[src/rtl/recip_pkg.sv]
// Shared types and constants for the reciprocal round/pack wrapper.
package recip_pkg;

  typedef enum logic [2:0] {
    ZERO   = 3'd0,
    NORMAL = 3'd1,
    INF    = 3'd2,
    QNAN   = 3'd3,
    SNAN   = 3'd4
  } cls_e;

  // Bit positions inside the 4-bit status word {invalid, div_by_zero, underflow, inexact}
  localparam int unsigned ST_W           = 4;
  localparam int unsigned ST_INVALID     = 3;
  localparam int unsigned ST_DIV_BY_ZERO = 2;
  localparam int unsigned ST_UNDERFLOW   = 1;
  localparam int unsigned ST_INEXACT     = 0;

  // Exponent field of a delay-line entry is sized for the widest supported format
  localparam int unsigned EXP_W_MAX = 15;

  function automatic int unsigned calc_bias(input int unsigned exp_width);
    return (32'd1 << (exp_width - 32'd1)) - 32'd1;
  endfunction

  typedef struct packed {
    logic                 valid;
    logic                 sign;
    logic [EXP_W_MAX-1:0] exp;
    logic                 frac_is_zero;
    cls_e                 cls;
  } dl_entry_t;

endpackage

[src/rtl/recip_round_pack_if.sv]
// Operand/result handshake bundle for recip_round_pack.
interface recip_round_pack_if #(
  parameter int unsigned sig_width = 23,
  parameter int unsigned exp_width = 8
);
  logic                           in_valid;
  logic                           in_ready;
  logic [sig_width+exp_width:0]   x_in;
  logic                           out_valid;
  logic                           out_ready;
  logic [sig_width+exp_width:0]   z_out;
  logic [3:0]                     status;

  modport master (
    output in_valid, x_in, out_ready,
    input  in_ready, out_valid, z_out, status
  );

  modport slave (
    input  in_valid, x_in, out_ready,
    output in_ready, out_valid, z_out, status
  );
endinterface

[src/rtl/recip_round_pack_classify.sv]
// Operand classifier: subnormals are treated as zero.
module recip_classify
  import recip_pkg::*;
#(
  parameter int unsigned sig_width = 23,
  parameter int unsigned exp_width = 8
) (
  input  logic [exp_width-1:0] exp_field,
  input  logic [sig_width-1:0] frac,
  output cls_e                 cls,
  output logic                 frac_is_zero
);

  // Decode exponent/fraction into the operand class
  always_comb begin
    frac_is_zero = (frac == '0);
    cls          = NORMAL;
    if (exp_field == '0) begin
      cls = ZERO;
    end else if (&exp_field) begin
      if (frac_is_zero)          cls = INF;
      else if (frac[sig_width-1]) cls = QNAN;
      else                       cls = SNAN;
    end
  end

endmodule

[src/rtl/recip_round_pack.sv]
// Front/back-end wrapper around the SRT reciprocal significand engine.
// Optional macro RECIP_FLAGS_EN: when defined, status flags are computed and
// registered; otherwise status is tied to zero.
module recip_round_pack
  import recip_pkg::*;
#(
  parameter int unsigned sig_width   = 23,
  parameter int unsigned exp_width   = 8,
  parameter int unsigned pipe_stages = 0
) (
  input  logic                 clk,
  input  logic                 resetn,
  recip_round_pack_if.slave    bus,
  output logic [sig_width:0]   d_out,
  output logic                 sig_enable,
  input  logic [sig_width:0]   quotient,
  input  logic                 guard_bit,
  input  logic                 round_bit,
  input  logic                 sticky_bit
);

  localparam int unsigned         EW       = exp_width + 2;
  localparam int unsigned         BIAS     = calc_bias(exp_width);
  localparam logic [EW-1:0]       TWO_BIAS = EW'(2 * BIAS);
  localparam logic [exp_width-1:0] EXP_ONES = '1;

  logic                         advance;
  logic [exp_width-1:0]         x_exp;
  logic [sig_width-1:0]         x_frac;
  cls_e                         x_cls;
  logic                         x_frac_zero;
  dl_entry_t                    in_e;
  dl_entry_t                    rs;
  logic [exp_width-1:0]         rs_exp;
  logic                         rnd_up;
  logic                         carry;
  logic                         flush;
  logic [sig_width:0]           mant_sum;
  logic [sig_width-1:0]         mant;
  logic [EW-1:0]                e_pre;
  logic [sig_width+exp_width:0] z_nxt;
  logic                         unused_bits;

  assign advance      = ~bus.out_valid | bus.out_ready;
  assign bus.in_ready = advance;
  assign sig_enable   = advance;
  assign x_exp        = bus.x_in[sig_width +: exp_width];
  assign x_frac       = bus.x_in[sig_width-1:0];
  assign d_out        = {1'b1, x_frac};
  assign rs_exp       = rs.exp[exp_width-1:0];
  assign unused_bits  = ^{rs.exp, quotient[sig_width]};

  recip_classify #(
    .sig_width (sig_width),
    .exp_width (exp_width)
  ) u_classify (
    .exp_field    (x_exp),
    .frac         (x_frac),
    .cls          (x_cls),
    .frac_is_zero (x_frac_zero)
  );

  // Side-band entry that travels alongside the operand through the engine
  always_comb begin
    in_e              = '0;
    in_e.valid        = bus.in_valid;
    in_e.sign         = bus.x_in[sig_width+exp_width];
    in_e.exp          = EXP_W_MAX'(x_exp);
    in_e.frac_is_zero = x_frac_zero;
    in_e.cls          = x_cls;
  end

  if (pipe_stages == 0) begin : g_no_pipe
    assign rs = in_e;
  end else begin : g_pipe
    dl_entry_t dl [pipe_stages];

    // Delay line matched to the engine depth; frozen while the output stalls
    always_ff @(posedge clk or negedge resetn) begin
      if (!resetn) begin
        for (int unsigned i = 0; i < pipe_stages; i++) dl[i] <= '0;
      end else if (advance) begin
        dl[0] <= in_e;
        for (int unsigned i = 1; i < pipe_stages; i++) dl[i] <= dl[i-1];
      end
    end

    assign rs = dl[pipe_stages-1];
  end

  // RNE increment and biased result exponent for normal operands
  always_comb begin
    rnd_up   = guard_bit & (round_bit | sticky_bit | quotient[0]);
    mant_sum = {1'b0, quotient[sig_width-1:0]} + (sig_width+1)'(rnd_up);
    carry    = mant_sum[sig_width];
    if (rs.frac_is_zero) begin
      // Power of two: exact result, engine bits are irrelevant
      e_pre = TWO_BIAS - EW'(rs_exp);
      mant  = '0;
    end else begin
      e_pre = TWO_BIAS - EW'(rs_exp) - EW'(1) + EW'(carry);
      mant  = mant_sum[sig_width-1:0];
    end
    flush = e_pre[EW-1] | (e_pre == '0);
  end

  // Result packing, including specials and flush-to-zero
  always_comb begin
    z_nxt = '0;
    case (rs.cls)
      ZERO:       z_nxt = {rs.sign, EXP_ONES, sig_width'(0)};
      INF:        z_nxt = {rs.sign, {(exp_width+sig_width){1'b0}}};
      QNAN, SNAN: z_nxt = {1'b0, EXP_ONES, 1'b1, (sig_width-1)'(0)};
      default:    z_nxt = flush ? {rs.sign, {(exp_width+sig_width){1'b0}}}
                                : {rs.sign, e_pre[exp_width-1:0], mant};
    endcase
  end

  // Output register: result and valid advance together
  always_ff @(posedge clk or negedge resetn) begin
    if (!resetn) begin
      bus.out_valid <= 1'b0;
      bus.z_out     <= '0;
    end else if (advance) begin
      bus.out_valid <= rs.valid;
      bus.z_out     <= z_nxt;
    end
  end

`ifdef RECIP_FLAGS_EN
  logic [ST_W-1:0] st_nxt;

  // Exception flags for the entry in the round stage
  always_comb begin
    st_nxt = '0;
    case (rs.cls)
      ZERO: st_nxt[ST_DIV_BY_ZERO] = 1'b1;
      SNAN: st_nxt[ST_INVALID]     = 1'b1;
      NORMAL: begin
        if (flush) begin
          st_nxt[ST_UNDERFLOW] = 1'b1;
          st_nxt[ST_INEXACT]   = 1'b1;
        end else if (!rs.frac_is_zero) begin
          st_nxt[ST_INEXACT] = guard_bit | round_bit | sticky_bit;
        end
      end
      default: st_nxt = '0;
    endcase
  end

  // Status register shares the output register's enable
  always_ff @(posedge clk or negedge resetn) begin
    if (!resetn)      bus.status <= '0;
    else if (advance) bus.status <= st_nxt;
  end
`else
  assign bus.status = '0;
`endif

endmodule

[src/flat_wrapper.sv]
// flat-port wrapper written by rule: the top's interface ports become plain ports
module recip_round_pack_flat import recip_pkg::*;
#(
  parameter int unsigned sig_width   = 23,
  parameter int unsigned exp_width   = 8,
  parameter int unsigned pipe_stages = 0
)
  (clk, resetn, d_out, sig_enable, quotient, guard_bit, round_bit, sticky_bit, bus_in_valid, bus_x_in, bus_out_ready, bus_in_ready, bus_out_valid, bus_z_out, bus_status);
  recip_round_pack_if #(.sig_width(sig_width), .exp_width(exp_width)) bus_i ();
  input  logic clk;
  input  logic resetn;
  output logic [sig_width:0] d_out;
  output logic sig_enable;
  input  logic [sig_width:0] quotient;
  input  logic guard_bit;
  input  logic round_bit;
  input  logic sticky_bit;
  input wire logic [$bits(bus_i.in_valid)-1:0] bus_in_valid;
  input wire logic [$bits(bus_i.x_in)-1:0] bus_x_in;
  input wire logic [$bits(bus_i.out_ready)-1:0] bus_out_ready;
  output wire logic [$bits(bus_i.in_ready)-1:0] bus_in_ready;
  output wire logic [$bits(bus_i.out_valid)-1:0] bus_out_valid;
  output wire logic [$bits(bus_i.z_out)-1:0] bus_z_out;
  output wire logic [$bits(bus_i.status)-1:0] bus_status;
  assign bus_i.in_valid = bus_in_valid;
  assign bus_i.x_in = bus_x_in;
  assign bus_i.out_ready = bus_out_ready;
  assign bus_in_ready = bus_i.in_ready;
  assign bus_out_valid = bus_i.out_valid;
  assign bus_z_out = bus_i.z_out;
  assign bus_status = bus_i.status;
  recip_round_pack #(.sig_width(sig_width), .exp_width(exp_width), .pipe_stages(pipe_stages)) u_core (.clk(clk), .resetn(resetn), .bus(bus_i), .d_out(d_out), .sig_enable(sig_enable), .quotient(quotient), .guard_bit(guard_bit), .round_bit(round_bit), .sticky_bit(sticky_bit));
endmodule
[config.mk]
export PLATFORM = asap7
export DESIGN_NAME = recip_round_pack_flat
export DESIGN_NICKNAME = d
export VERILOG_FILES = /design/src/rtl/recip_pkg.sv /design/src/rtl/recip_round_pack_if.sv /design/src/rtl/recip_round_pack_classify.sv /design/src/rtl/recip_round_pack.sv /design/src/flat_wrapper.sv
export SDC_FILE = /design/constraint.sdc
export NUM_CORES = 1
export LEC_CHECK = 0
export ABC_AREA = 1
export CAP_MARGIN = 30
export CORE_ASPECT_RATIO = 0.6
export CORE_MARGIN = 1
export CORE_UTILIZATION = 27
export CORNER = BC
export CTS_BUF_LIST = BUFx4_ASAP7_75t_R BUFx8_ASAP7_75t_R
export CTS_CLUSTER_DIAMETER = 40
export CTS_CLUSTER_SIZE = 8
export DETAILED_ROUTE_END_ITERATION = 7
export DONT_BUFFER_PORTS = 1
export PLACE_DENSITY_LB_ADDON = 0.05
export SLEW_MARGIN = 20
export SYNTH_ARGS = -nofsm -noshare
export SYNTH_HDL_FRONTEND = slang
export SYNTH_SLANG_ARGS = --single-unit
export TNS_END_PERCENT = 1
[constraint.sdc]
# times in ps, capacitances in fF
create_clock -name clk -period 480 [get_ports clk]
set_input_delay 72 -clock clk [delete_from_list [all_inputs] [get_ports clk]]
set_output_delay 72 -clock clk [all_outputs]
set_load 0.5 [all_outputs]
# ---- Word-level counts from Yosys, hierarchy flattened
# Cells that the tools add are included.
dict set report totals {
  reg_bits 33
  in_bits 63
  out_inout_bits 63
  wordCells 29
}
dict set report classes {
  n_addsub 4
  eq_ne 3
  mux 8
  bitwise 6
  reduce_logical 6
}
# cell n
set ops {}
lappend ops {{32-bit case mux with 3 select lines} 1}
lappend ops {{31-bit 2-to-1 mux} 1}
lappend ops {{23-bit by 1-bit adder with 24-bit output} 1}
lappend ops {{23-bit zero test} 1}
lappend ops {{23-bit 2-to-1 mux} 1}
lappend ops {{3-bit 2-to-1 mux} 4}
lappend ops {{10-bit by 1-bit adder with 10-bit output} 1}
lappend ops {{10-bit zero test} 1}
lappend ops {{10-bit 2-to-1 mux} 1}
lappend ops {{10-bit by 1-bit subtractor with 10-bit output, second input constant} 1}
lappend ops {{8-bit by 8-bit subtractor with 9-bit output, first input constant} 1}
lappend ops {{8-bit zero test} 1}
lappend ops {{8-bit AND reduction} 1}
lappend ops {{3-bit by 2-bit equality test with 1-bit output, second input constant} 2}
lappend ops {{1-bit OR} 4}
lappend ops {{3-bit equality test, second input constant} 1}
lappend ops {{3-bit zero test} 1}
lappend ops {{2-bit OR reduction} 1}
lappend ops {{1-bit AND} 1}
lappend ops {{1-bit NOT} 1}

# ---- Depth between registers and ports, before layout
# Gate-level depths: netlist of run 1.
dict set report logic_depth {
  word_depth 10
  mapped_depth 19
  mapped_depth_nobuf 18
}

# ---- By module
# A second synthesis of run 1 with hierarchy kept.
dict set report unflattened {
  hier_cells 356
  hier_area_um2 42.924
}
# mod instances cells_each area_per_inst_um2 seq_area_each_um2
set by_module_without_submodules {}
lappend by_module_without_submodules {recip_round_pack 1 320 39.701 12.510}
lappend by_module_without_submodules {recip_classify 1 36 3.222 0.000}

# ---- Worst setup path after synthesis of run 1
# Ideal clock, no wire load.
dict set report synth_timing {
  path_type {input-to-reg}
  start {input quotient[0]}
  end {register, netlist name u_core.bus.z_out[6]}
  setup_time_ps 15.1
  t_arrival_ps 378.3
  required_time_ps 464.9
  slack_ps 86.6
  stages 19
  path_buffers 1
  path_cell_list {NAND2x2 > NOR2x2 > NAND2x2 > NOR2x2 > NAND2x2 > NAND2x1 > NOR2x1 > NAND2x1 > NOR2x1 > FAx1 > NOR2x1 > NAND3x1 > AOI21x1 > NAND3x1 > OAI21x1 > AOI21x1 > NAND2x2 > BUFx12f > OAI21x1}
}
dict set report synth_via {
  elab_chain_cells 9
  elab_cells_between_ends 10
  classes_between {add/sub: 2; mux: 4; bitwise: 3; reduce/logical: 1}
}
# element line_no
set synth_lines {}
lappend synth_lines {{start, declared} flat_wrapper.sv:14} ;# input logic [sig_width:0] quotient;
lappend synth_lines {{1-bit OR} recip_round_pack.sv:93} ;# rnd_up = guard_bit & (round_bit | sticky_bit | quotient[0]);
lappend synth_lines {{1-bit AND} recip_round_pack.sv:93}
lappend synth_lines {{23-bit by 1-bit adder with 24-bit output *} recip_round_pack.sv:94} ;# mant_sum = {1'b0, quotient[sig_width-1:0]} + (sig_width+1)'(rnd_up);
lappend synth_lines {{10-bit by 1-bit adder with 10-bit output} recip_round_pack.sv:101} ;# e_pre = TWO_BIAS - EW'(rs_exp) - EW'(1) + EW'(carry);
lappend synth_lines {{10-bit 2-to-1 mux} recip_round_pack.sv:96} ;# if (rs.frac_is_zero) begin
lappend synth_lines {{10-bit zero test} recip_round_pack.sv:104} ;# flush = e_pre[EW-1] | (e_pre == '0);
lappend synth_lines {{1-bit OR} recip_round_pack.sv:104}
lappend synth_lines {{31-bit 2-to-1 mux *} recip_round_pack.sv:114} ;# default: z_nxt = flush ? {rs.sign, {(exp_width+sig_width){1'b0}}}
lappend synth_lines {{32-bit case mux with 3 select lines *} recip_round_pack.sv:110} ;# case (rs.cls)
# Every way passes the cells marked *; elsewhere a longest branch is shown, timed or not.
# A chain may end at the register's enable or synchronous reset.

# ---- Worst setup path after layout of run 1
dict set report layout_timing {
  start {input quotient[0]}
  end {register, netlist name u_core.bus.z_out[4]}
}
dict set report layout_via {
  elab_chain_cells 9
  elab_cells_between_ends 10
  classes_between {add/sub: 2; mux: 4; bitwise: 3; reduce/logical: 1}
}
# element line_no
set layout_lines {}
lappend layout_lines {{1-bit OR} recip_round_pack.sv:93}
lappend layout_lines {{1-bit AND} recip_round_pack.sv:93}
lappend layout_lines {{23-bit by 1-bit adder with 24-bit output *} recip_round_pack.sv:94}
lappend layout_lines {{10-bit by 1-bit adder with 10-bit output} recip_round_pack.sv:101}
lappend layout_lines {{10-bit 2-to-1 mux} recip_round_pack.sv:96}
lappend layout_lines {{10-bit zero test} recip_round_pack.sv:104}
lappend layout_lines {{1-bit OR} recip_round_pack.sv:104}
lappend layout_lines {{31-bit 2-to-1 mux *} recip_round_pack.sv:114}
lappend layout_lines {{32-bit case mux with 3 select lines *} recip_round_pack.sv:110}
# Marked as above.

==> results by group, run 1 <==
Final layout
  – Fin util: 28.70%
  – Ant. Diodes: 0
  – Final Non-Filler Cells: 424
  – Area Overhead vs Synth: 4.331%
  – Share of cells above drive strength 1: 16.67%
  – Filler cell count: 770
  – Final instance area: 43.20 um^2
  – Final nets: 418

Critical path
  – CP Cell Sequence: NAND2x2 -> NOR2x2 -> NAND2x2 -> NOR2x2 -> NAND2x2 -> NAND2x1 -> NOR2x1 -> NAND2x1 -> NOR2x1 -> FAx1 -> NOR2x1 -> NAND3x1 -> AOI21x1 -> NAND3x1 -> OAI21x1 -> AOI21x1 -> NAND2x2 -> BUFx3 -> OAI21x1
  – Setup crit end kind: flip-flop
  – Family with the most delay on the worst path: simple AND/OR/NAND/NOR gates
  – Critical path peak fanout: 8
  – WP depth: 19
  – Critical path's slowest cell: FAx1
  – Worst Reg-to-Reg Cells: 6
  – Data arrival, critical path: 423 ps
  – Buffers and inverters on the worst path: 1
  – Critical path type: in -> reg
  – Crit path top cell by count: NAND2x2
  – Worst path required time: 507 ps
  – Slowest stage delay, CP: 58 ps
  – Startpoint Class: primary input

Timing
  – Max-slew headroom: 71.62%
  – Fin. max-slew vios: 0
  – Clk_skew: 1.777 ps
  – RSZ-0062 raised after global routing: false
  – Worst slew pin tran: 90.82 ps
  – Fmax: 2526 MHz
  – Period Utilization, post-route: 82.48%
  – Setup TNS: 0 ps
  – PnR worst setup slack: 84.09 ps
  – Hold Slack: 11.34 ps
  – Min cycle time layout: 395.9 ps
  – Endpoints failing hold: 0
  – Final Setup Violations: 0

Die
  – Num ports: 126
  – Die X: 17.99 um
  – Core area: 150.5 um^2
  – Chip height: 11.59 um
  – Die area: 208.5 um^2
  – Row Count: 35
  – Starting Density: 27.51%

Place
  – Placed Cells: 417
  – Port-buffer cells: 0
  – Post-DP HPWL: 722.4 um
  – DP Area: 42.41 um^2
  – Setup WS pre-CTS: 41.69 ps
  – Final GP Congestion: 0.5359

Clock tree
  – TritonCTS clock tree: built
  – # hold bufs at CTS: 0
  – CTS sink count: 33
  – Clock Tree Root: BUFx4
  – CTS Buffer Depth: 2
  – Clock transition at the registers of the reported paths: 16 ps
  – Worst-Skew Late Latency: 41 ps
  – Post-CTS sizing: 0
  – CTS H-tree depth: 2
  – Postcts setup bufs: 0
  – Inserted Clock Buffers: 5

Detailed routing
  – Routed vias/inst: 6.255
  – Routed vias: 2652
  – Drt pass-1 iters: 2
  – Post-route ant nets: 0
  – Drc violations: 0
  – Post-Route WL: 911 um
  – First DRT Iteration DRCs: 42
  – WL/cell: 2.149 um

GRT
  – Number of global-route vias before repair: 2459
  – Congestion Overflow GR: 0
  – GRT Total Usage: 5.293%
  – Routing usage on M2: 13.37%
  – Grt M3 use: 7.597%
  – Pin count of the biggest net entering global routing: 34
  – Grt M4 use: 3.605%
  – Most used routing layer: M2
  – First-pass GRT wire length: 1.363 mm

Yosys
  – Area fraction of the dominant cell type after synthesis: 30.21%
  – Syn Area/Cell: 0.1207 um^2
  – Fraction of registers with async set/reset: 100.0%
  – Synthesis warning total: 1
  – Post-synthesis sequential area ratio: 30.21%
  – Syn Inst Count: 343
  – Cell Area, Synth: 41.41 um^2
  – Synth cell count leaders: NAND2x1 (56), INVx1 (54), BUFx2 (33), DFFASRHQNx1 (33), NOR2x1 (31)
  – Ys flop type: DFFASRHQNx1
  – Yosys cell types: 29
  – Most common cell in the netlist: NAND2x1
  – Top cells by area, synth: DFFASRHQNx1 (30%), NAND2x1 (12%), OAI21x1 (8.2%)
  – Synthesized flop and latch total: 33
  – Yosys top cell by area: DFFASRHQNx1

Power and ir drop
  – Pwr Density: 5642 nW/um^2
  – Post-route total power: 0.2437 mW
  – Peak VDD IR: 0.001249 V
  – Leakage Power: 21.93 nW

Run
  – Max-cap viol count: 0

Hold path
  – Hold Crit Class: in -> async

Status
  – Status: finished clean
[layer usage]
| layer | routed length, um | vias to the layer above |
|---|---|---|
| M7 | 0 | - |
| M6 | 0 | 0 |
| M5 | 64 | 0 |
| M4 | 111 | 88 |
| M3 | 308 | 156 |
| M2 | 426 | 1388 |
| M1 | - | 1020 |
[final timing paths]
kind | startpoint | slack (ps) | end
worst min register to register | u_core.bus.z_out[29]$_DFFE_PN0P_ | 41 | u_core.bus.z_out[29]$_DFFE_PN0P_
min in group clk | bus_x_in[31] | 30 | u_core.bus.z_out[31]$_DFFE_PN0P_
max in group asynchronous | resetn | 454 | u_core.bus.z_out[2]$_DFFE_PN0P_
worst max register to register | u_core.bus.out_valid$_DFFE_PN0P_ | 265 | u_core.bus.z_out[29]$_DFFE_PN0P_
worst min-delay path | resetn | 11 | u_core.bus.z_out[14]$_DFFE_PN0P_
worst max-delay path | quotient[0] | 84 | u_core.bus.z_out[4]$_DFFE_PN0P_
[placed cells by master, fill, tap and decap left out, types with 6 or more instances in the layout]
cell type    synthesis  final
NAND2x1             56     56
INVx1               54     54
TIEHIx1              1     34
DFFASRHQNx1         33     33
NOR2x1              31     31
OAI21x1             29     29
AND2x2              16     16
AO21x1              14     14
XOR2x2              12     12
AOI21x1             12     12
XNOR2x2              9      9
AND3x1               8      8
NAND3x1              8      8
BUFx4                0      6
[power by group]
| group | internal (mW) | switching (mW) | leakage (nW) |
|---|---|---|---|
| Sequential | 0.0985 | 0.00448 | 3.90 |
| Combinational | 0.0265 | 0.0382 | 17.4 |
| Clock | 0.0392 | 0.0369 | 0.609 |
| Total | 0.164 | 0.0795 | 21.9 |
[registers in the layout (all words and copies together), names as in the netlist]
register	flops
u_core.bus.out_valid	1
u_core.bus.z_out	32
[area by class of cell]
cell class | count | area, um^2 | area share [%]
inverter | 55 | 2.435 | 5.636
timing repair buffer | 3 | 0.3208 | 0.7425
clock buffer | 7 | 0.7873 | 1.822
sequential | 33 | 12.51 | 28.96
tie | 38 | 1.662 | 3.847
multi-input combinational | 218 | 23.44 | 54.27
tap | 70 | 2.041 | 4.725
[kinds of logic (layout without fill, tap and decap cells)]
family	Yosys count	after routing	synth area share, %
buffers and inverters	90	65	12.96
other	2	38	0.2113
AO/OA/AOI/OAI	59	59	15.63
AND/OR/NAND/NOR	137	137	32.36
flip-flops	33	33	30.21
adder cells (fa/ha/maj)	1	1	0.4930
XOR/XNOR	21	21	8.134
No activity file was read; power rests on OpenSTA's default activity.
==> inputs of run 2 (changes only) <==
ABC_AREA = 0   (was 1)
clock period = 380 ps   (was 480 ps; I/O delays follow)
==> results by group, run 2 <==
Status
  – Status: finished clean

Power and ir drop
  – Leakage Power: 17.75 nW
  – Peak VDD IR: 0.001744 V
  – P_int: 0.1960 mW
  – Power share of the clock group: 30.9%
  – Switching part of the total power: 30.13%
  – Sequential share of power: 45.9%
  – Combinational group share of total power: 23.1%
  – Pwr Density: 7676 nW/um^2
  – NetSw: 0.08455 mW
  – Post-route total power: 0.2806 mW

Detailed routing
  – First DRT Iteration DRCs: 44
  – Post-Route WL: 864 um
  – Drt pass-1 iters: 2
  – Routed vias/inst: 7.086
  – Drc violations: 0
  – WL/cell: 2.556 um
  – Post-route ant nets: 0
  – Routed vias: 2395

Yosys
  – Cell Area, Synth: 34.89 um^2
  – Post-synthesis sequential area ratio: 35.85%
  – Area fraction of the dominant cell type after synthesis: 35.85%
  – Synthesis warning total: 1
  – Fraction of registers with async set/reset: 100.0%
  – Most common cell in the netlist: INVx1
  – Synth cell count leaders: INVx1 (41), BUFx2 (33), DFFASRHQNx1 (33)
  – Synthesized flop and latch total: 33
  – Syn Area/Cell: 0.1332 um^2
  – Top cells by area, synth: DFFASRHQNx1 (36%), AO32x2 (7.5%), BUFx2 (6.9%)
  – Syn Inst Count: 262
  – Yosys top cell by area: DFFASRHQNx1
  – Ys flop type: DFFASRHQNx1
  – Yosys cell types: 36

Final layout
  – Top Registers: u_core.bus.z_out: 32 flops, u_core.bus.out_valid: 1 flops
  – Final nets: 337
  – Most frequent cells in the layout: INVx1 (41), TIEHIx1 (34), DFFASRHQNx1 (33), AO32x2 (20)
  – Share of cells above drive strength 1: 30.66%
  – Largest register FFs: 32
  – Largest Register: u_core.bus.z_out
  – Most common cell after layout, fill and taps aside: INVx1
  – Ant. Diodes: 0
  – Area Overhead vs Synth: 4.764%

Die
  – Row Count: 32
  – Die X: 16.68 um
  – Num ports: 126
  – Starting Density: 27.59%
  – Chip height: 10.81 um
  – Core area: 126.4 um^2
  – Die area: 180.2 um^2

Timing
  – Setup TNS: 0 ps
  – Min cycle time layout: 315.5 ps
  – Fin. max-slew vios: 0
  – Period Utilization, post-route: 83.03%
  – RSZ-0062 raised after global routing: false
  – Endpoints failing hold: 0
  – Final Setup Violations: 0
  – Worst slew pin tran: 121.6 ps
  – Clk_skew: 2.465 ps
  – Max-slew headroom: 62.01%
  – Fmax: 3169 MHz

Clock tree
  – Clock Tree Root: BUFx4
  – CTS H-tree depth: 2
  – # hold bufs at CTS: 1
  – Worst-Skew Late Latency: 41 ps
  – Postcts setup bufs: 0
  – Post-CTS sizing: 0
  – CTS sink count: 33
  – Inserted Clock Buffers: 5
  – TritonCTS clock tree: built
  – Clock transition at the registers of the reported paths: 15 ps
  – CTS Buffer Depth: 2

Critical path
  – Buffers and inverters on the worst path: 1
  – Critical path's slowest cell: OA31x2
  – Setup crit end kind: flip-flop
  – Family with the most delay on the worst path: simple AND/OR/NAND/NOR gates
  – CP Cell Sequence: OR4x1 -> OR5x1 -> OR3x1 -> AND2x2 -> AND4x1 -> FAx1 -> INVx1 -> AND4x1 -> OAI21x1 -> OA31x2 -> AO32x2
  – Startpoint Class: primary input
  – Crit path top cell by count: AND4x1
  – Data arrival, critical path: 343 ps
  – Worst path required time: 407 ps
  – Slowest stage delay, CP: 50 ps
  – Critical path type: in -> reg
  – Critical path peak fanout: 22

GRT
  – Number of global-route vias before repair: 2266
  – GRT Total Usage: 5.877%
  – Congestion Overflow GR: 0
  – Grt M3 use: 8.547%
  – Routing usage on M2: 14.13%
  – First-pass GRT wire length: 1.284 mm
  – Grt M4 use: 4.445%
  – Pin count of the biggest net entering global routing: 34
  – Most used routing layer: M2

Hold path
  – Hold Crit Class: in -> reg

Place
  – Port-buffer cells: 0
  – Post-DP HPWL: 655.6 um
  – Final GP Congestion: 0.5178

Run
  – Max-cap viol count: 0
-- run 2: logic make-up after synthesis --
kind of cell	share of synthesized area, %
buffers and inverters	13.79
and+or+nand+nor	18.26
AOI/OAI and AO/OA	19.77
DFF	35.85
xor gates and xnor gates	11.49
other	0.2507
adders and majority gates	0.5850
-- run 2: power by group through the flow --
stage | Clock, mW | Sequential (mW) | Combinational [mW]
6_report | 0.0868 | 0.129 | 0.0649
4_1_cts | 0.0900 | 0.129 | 0.0664
3_5_place_dp | 0 | 0.132 | 0.0633
3_3_place_gp | 0 | 0.132 | 0.0636
2_1_floorplan | 0 | 0.131 | 0.0631
5_1_grt | 0.0941 | 0.129 | 0.0700
-- run 2: layer usage --
| metal | vias up | wire length, um |
|---|---|---|
| M7 | - | 0 |
| M6 | 0 | 0 |
| M5 | 0 | 61 |
| M4 | 80 | 116 |
| M3 | 167 | 305 |
| M2 | 1282 | 381 |
| M1 | 866 | - |
-- run 2: worst reg2reg max path, stage delays in order (launching register included) --
cell	delay [ps]
DFFASRHQNx1	45
NOR2x1	19
INVx1	10
BUFx3	20
AND2x2	40
AO32x2	30
-- run 2: final timing paths --
check	slack, ps	depth (start not counted)	to	start
hold reg to reg	49	2	u_core.bus.z_out[22]$_DFFE_PN0P_	u_core.bus.z_out[22]$_DFFE_PN0P_
hold / removal	15	1	u_core.bus.z_out[31]$_DFFE_PN0P_	bus_x_in[31]
setup / recovery	64	11	u_core.bus.z_out[20]$_DFFE_PN0P_	bus_x_in[2]
setup reg to reg	202	5	u_core.bus.z_out[20]$_DFFE_PN0P_	u_core.bus.out_valid$_DFFE_PN0P_
min in group asynchronous	30	1	u_core.bus.z_out[17]$_DFFE_PN0P_	resetn
max in group asynchronous	320	1	u_core.bus.z_out[4]$_DFFE_PN0P_	resetn
-- run 2: through the flow --
stage                     hold slack (ps)  util, %  setup WS [ps]  std cells  area [um^2]
after floorplan                     40.10        -          39.40        298        36.46
after global placement              40.91    28.27          21.63        329        35.75
after detailed placement            40.77    28.27          20.88        329        35.75
after CTS                           13.18    28.91          64.16        338        36.55
after global routing                11.74    28.91          53.35        338        36.55
final                               14.67    28.91          64.48        338        36.55
-- run 2: area by class of cell --
class                           count  area (um^2)
Fill cell                         611        89.89
Multi-Input combinational cell    148        17.48
Sequential cell                    33        12.51
Tap cell                           64        1.866
Inverter                           41        1.793
Tie cell                           38        1.662
Clock buffer                        6       0.6124
Timing Repair Buffer                6       0.5103
Clock inverter                      2       0.1166
==> inputs of run 3 (changes only) <==
clock period = 270 ps   (was 380 ps; I/O delays follow)
==> results by group, run 3 (synthesis gave the netlist of run 2 again) <==
Die
  – Num ports: 126
  – Row Count: 32
  – Die area: 180.2 um^2
  – Die X: 16.68 um
  – Starting Density: 27.59%
  – Chip height: 10.81 um
  – Core area: 126.4 um^2

Critical path
  – CP Cell Sequence: OR4x1 -> OR5x1 -> OR3x1 -> AND2x4 -> AND4x1 -> FAx1 -> INVx1 -> AND4x1 -> OAI21x1 -> OA31x2 -> BUFx6f -> AO32x2
  – Setup crit end kind: flip-flop
  – Critical path's slowest cell: FAx1
  – Critical path peak fanout: 11
  – Slowest stage delay, CP: 40 ps
  – Crit path top cell by count: AND4x1
  – Startpoint Class: primary input
  – Data arrival, critical path: 311 ps
  – Worst path required time: 306 ps
  – Family with the most delay on the worst path: simple AND/OR/NAND/NOR gates
  – Critical path type: in -> reg
  – Buffers and inverters on the worst path: 2

Detailed routing
  – Routed vias/inst: 6.975
  – WL/cell: 2.476 um
  – Routed vias: 2476
  – Post-route ant nets: 0
  – M4 WL post-DR: 117 um
  – Drt pass-1 iters: 4
  – M3 WL: 329 um
  – Drc violations: 0
  – Post-Route WL: 879 um
  – M2 WL: 373 um
  – First DRT Iteration DRCs: 78

Power and ir drop
  – Leakage Power: 20.06 nW
  – Post-route total power: 0.4115 mW
  – Peak VDD IR: 0.002795 V
  – Pwr Density: 10750 nW/um^2

Timing
  – Final Setup Violations: 21
  – Worst slew pin tran: 125.4 ps
  – Clk_skew: 2.070 ps
  – Hold Slack: 9.247 ps
  – RSZ-0062 raised after global routing: true
  – Endpoints failing hold: 0
  – Fmax: 3638 MHz
  – PnR worst setup slack: -4.866 ps
  – Min cycle time layout: 274.9 ps
  – Fin. max-slew vios: 0
  – Period Utilization, post-route: 101.8%
  – Max-slew headroom: 60.80%

Clock tree
  – CTS Buffer Depth: 2
  – CTS H-tree depth: 2
  – Clock Tree Root: BUFx4
  – CTS sink count: 33
  – Worst-Skew Late Latency: 41 ps
  – Clock transition at the registers of the reported paths: 16 ps
  – TritonCTS clock tree: built
  – Inserted Clock Buffers: 5

Final layout
  – Final nets: 354
  – Fin util: 30.27%
  – Most frequent cells in the layout: INVx1 (41), TIEHIx1 (34), DFFASRHQNx1 (33), AO32x2 (20), BUFx3 (18)
  – Share of cells above drive strength 1: 34.71%
  – Largest register FFs: 32
  – Ant. Diodes: 0
  – Top Registers: u_core.bus.z_out: 32 flops, u_core.bus.out_valid: 1 flops
  – Area Overhead vs Synth: 9.695%
  – Most common cell after layout, fill and taps aside: INVx1
  – Largest Register: u_core.bus.z_out
  – Final instance area: 38.27 um^2

Run
  – Max-cap viol count: 0

Place
  – Final GP Congestion: 0.5227
  – Post-DP HPWL: 677.3 um
  – Setup WS pre-CTS: -48.58 ps
  – Port-buffer cells: 0
  – DP Area: 37.06 um^2

GRT
  – Pin count of the biggest net entering global routing: 34
  – Number of global-route vias before repair: 2392
  – GRT Total Usage: 6.007%
  – First-pass GRT wire length: 1.315 mm
  – Congestion Overflow GR: 0

Status
  – Failing checks: setup timing
  – Status: finished, violations left

Hold path
  – Hold Crit Class: in -> reg
run 3: cell count changes in the layout (fill, tap and decap cells not counted):
cell,previous run,this run
BUFx3,5,18
BUFx2,1,3
INVx2,2,0
AND2x2,8,7
BUFx4,6,8
BUFx6f,0,2
AND2x4,0,1
run 3: per-stage QoR:
stage	TNS (ps)	std cells
2_1_floorplan	-970.4	298
6_report	-75.72	355
5_1_grt	-272.5	355
3_3_place_gp	-975.7	342
3_5_place_dp	-1059	342
4_1_cts	0	354
run 3: area by class of cell:
class | instances | area [um^2]
flip-flops and latches | 33 | 12.51
well taps | 64 | 1.866
fillers | 654 | 88.17
multi-input cells | 148 | 17.54
repair buffers | 23 | 2.085
inverters | 41 | 1.793
tie cells | 38 | 1.662
clock buffers | 8 | 0.8165
run 3: per-layer routing:
layer | global-route usage [%] | up-vias | share of wire, %
M3 | 9.483 | 169 | 37
M2 | 14.01 | 1315 | 42
M1 | - | 900 | -
M4 | 4.467 | 92 | 13
M7 | 0 | - | 0
M6 | 0 | 0 | 0
M5 | 1.744 | 0 | 6.7
run 3: timing repair:
item / in CTS / in global routing
cloned: 0 / 0
hold endpoints to repair: 35 / 0
endpoints found under the setup margin: 22 / 22
pin swaps: 1 / 1
setup buffers: 1 / 1
hold buffers: 3 / 0
gates resized for setup: 0 / 0
run 3: final timing paths:
check                                                 startpoint                               end  slack (ps)  cells after the start
worst max-delay path                                 bus_x_in[2]  u_core.bus.z_out[19]$_DFFE_PN0P_          -5                     12
worst min-delay path                                bus_x_in[31]  u_core.bus.z_out[31]$_DFFE_PN0P_           9                      2
worst max register to register  u_core.bus.out_valid$_DFFE_PN0P_  u_core.bus.z_out[28]$_DFFE_PN0P_         110                      5
worst min register to register   u_core.bus.z_out[1]$_DFFE_PN0P_   u_core.bus.z_out[1]$_DFFE_PN0P_          48                      2
max in group asynchronous                                 resetn   u_core.bus.z_out[3]$_DFFE_PN0P_         225                      1
min in group asynchronous                                 resetn  u_core.bus.z_out[16]$_DFFE_PN0P_          13                      1
run 3: power breakdown:
group          total, mW  internal (mW)  switching (mW)
clock              0.134         0.0704          0.0632
sequential         0.181          0.175         0.00637
combinational     0.0964         0.0491          0.0474
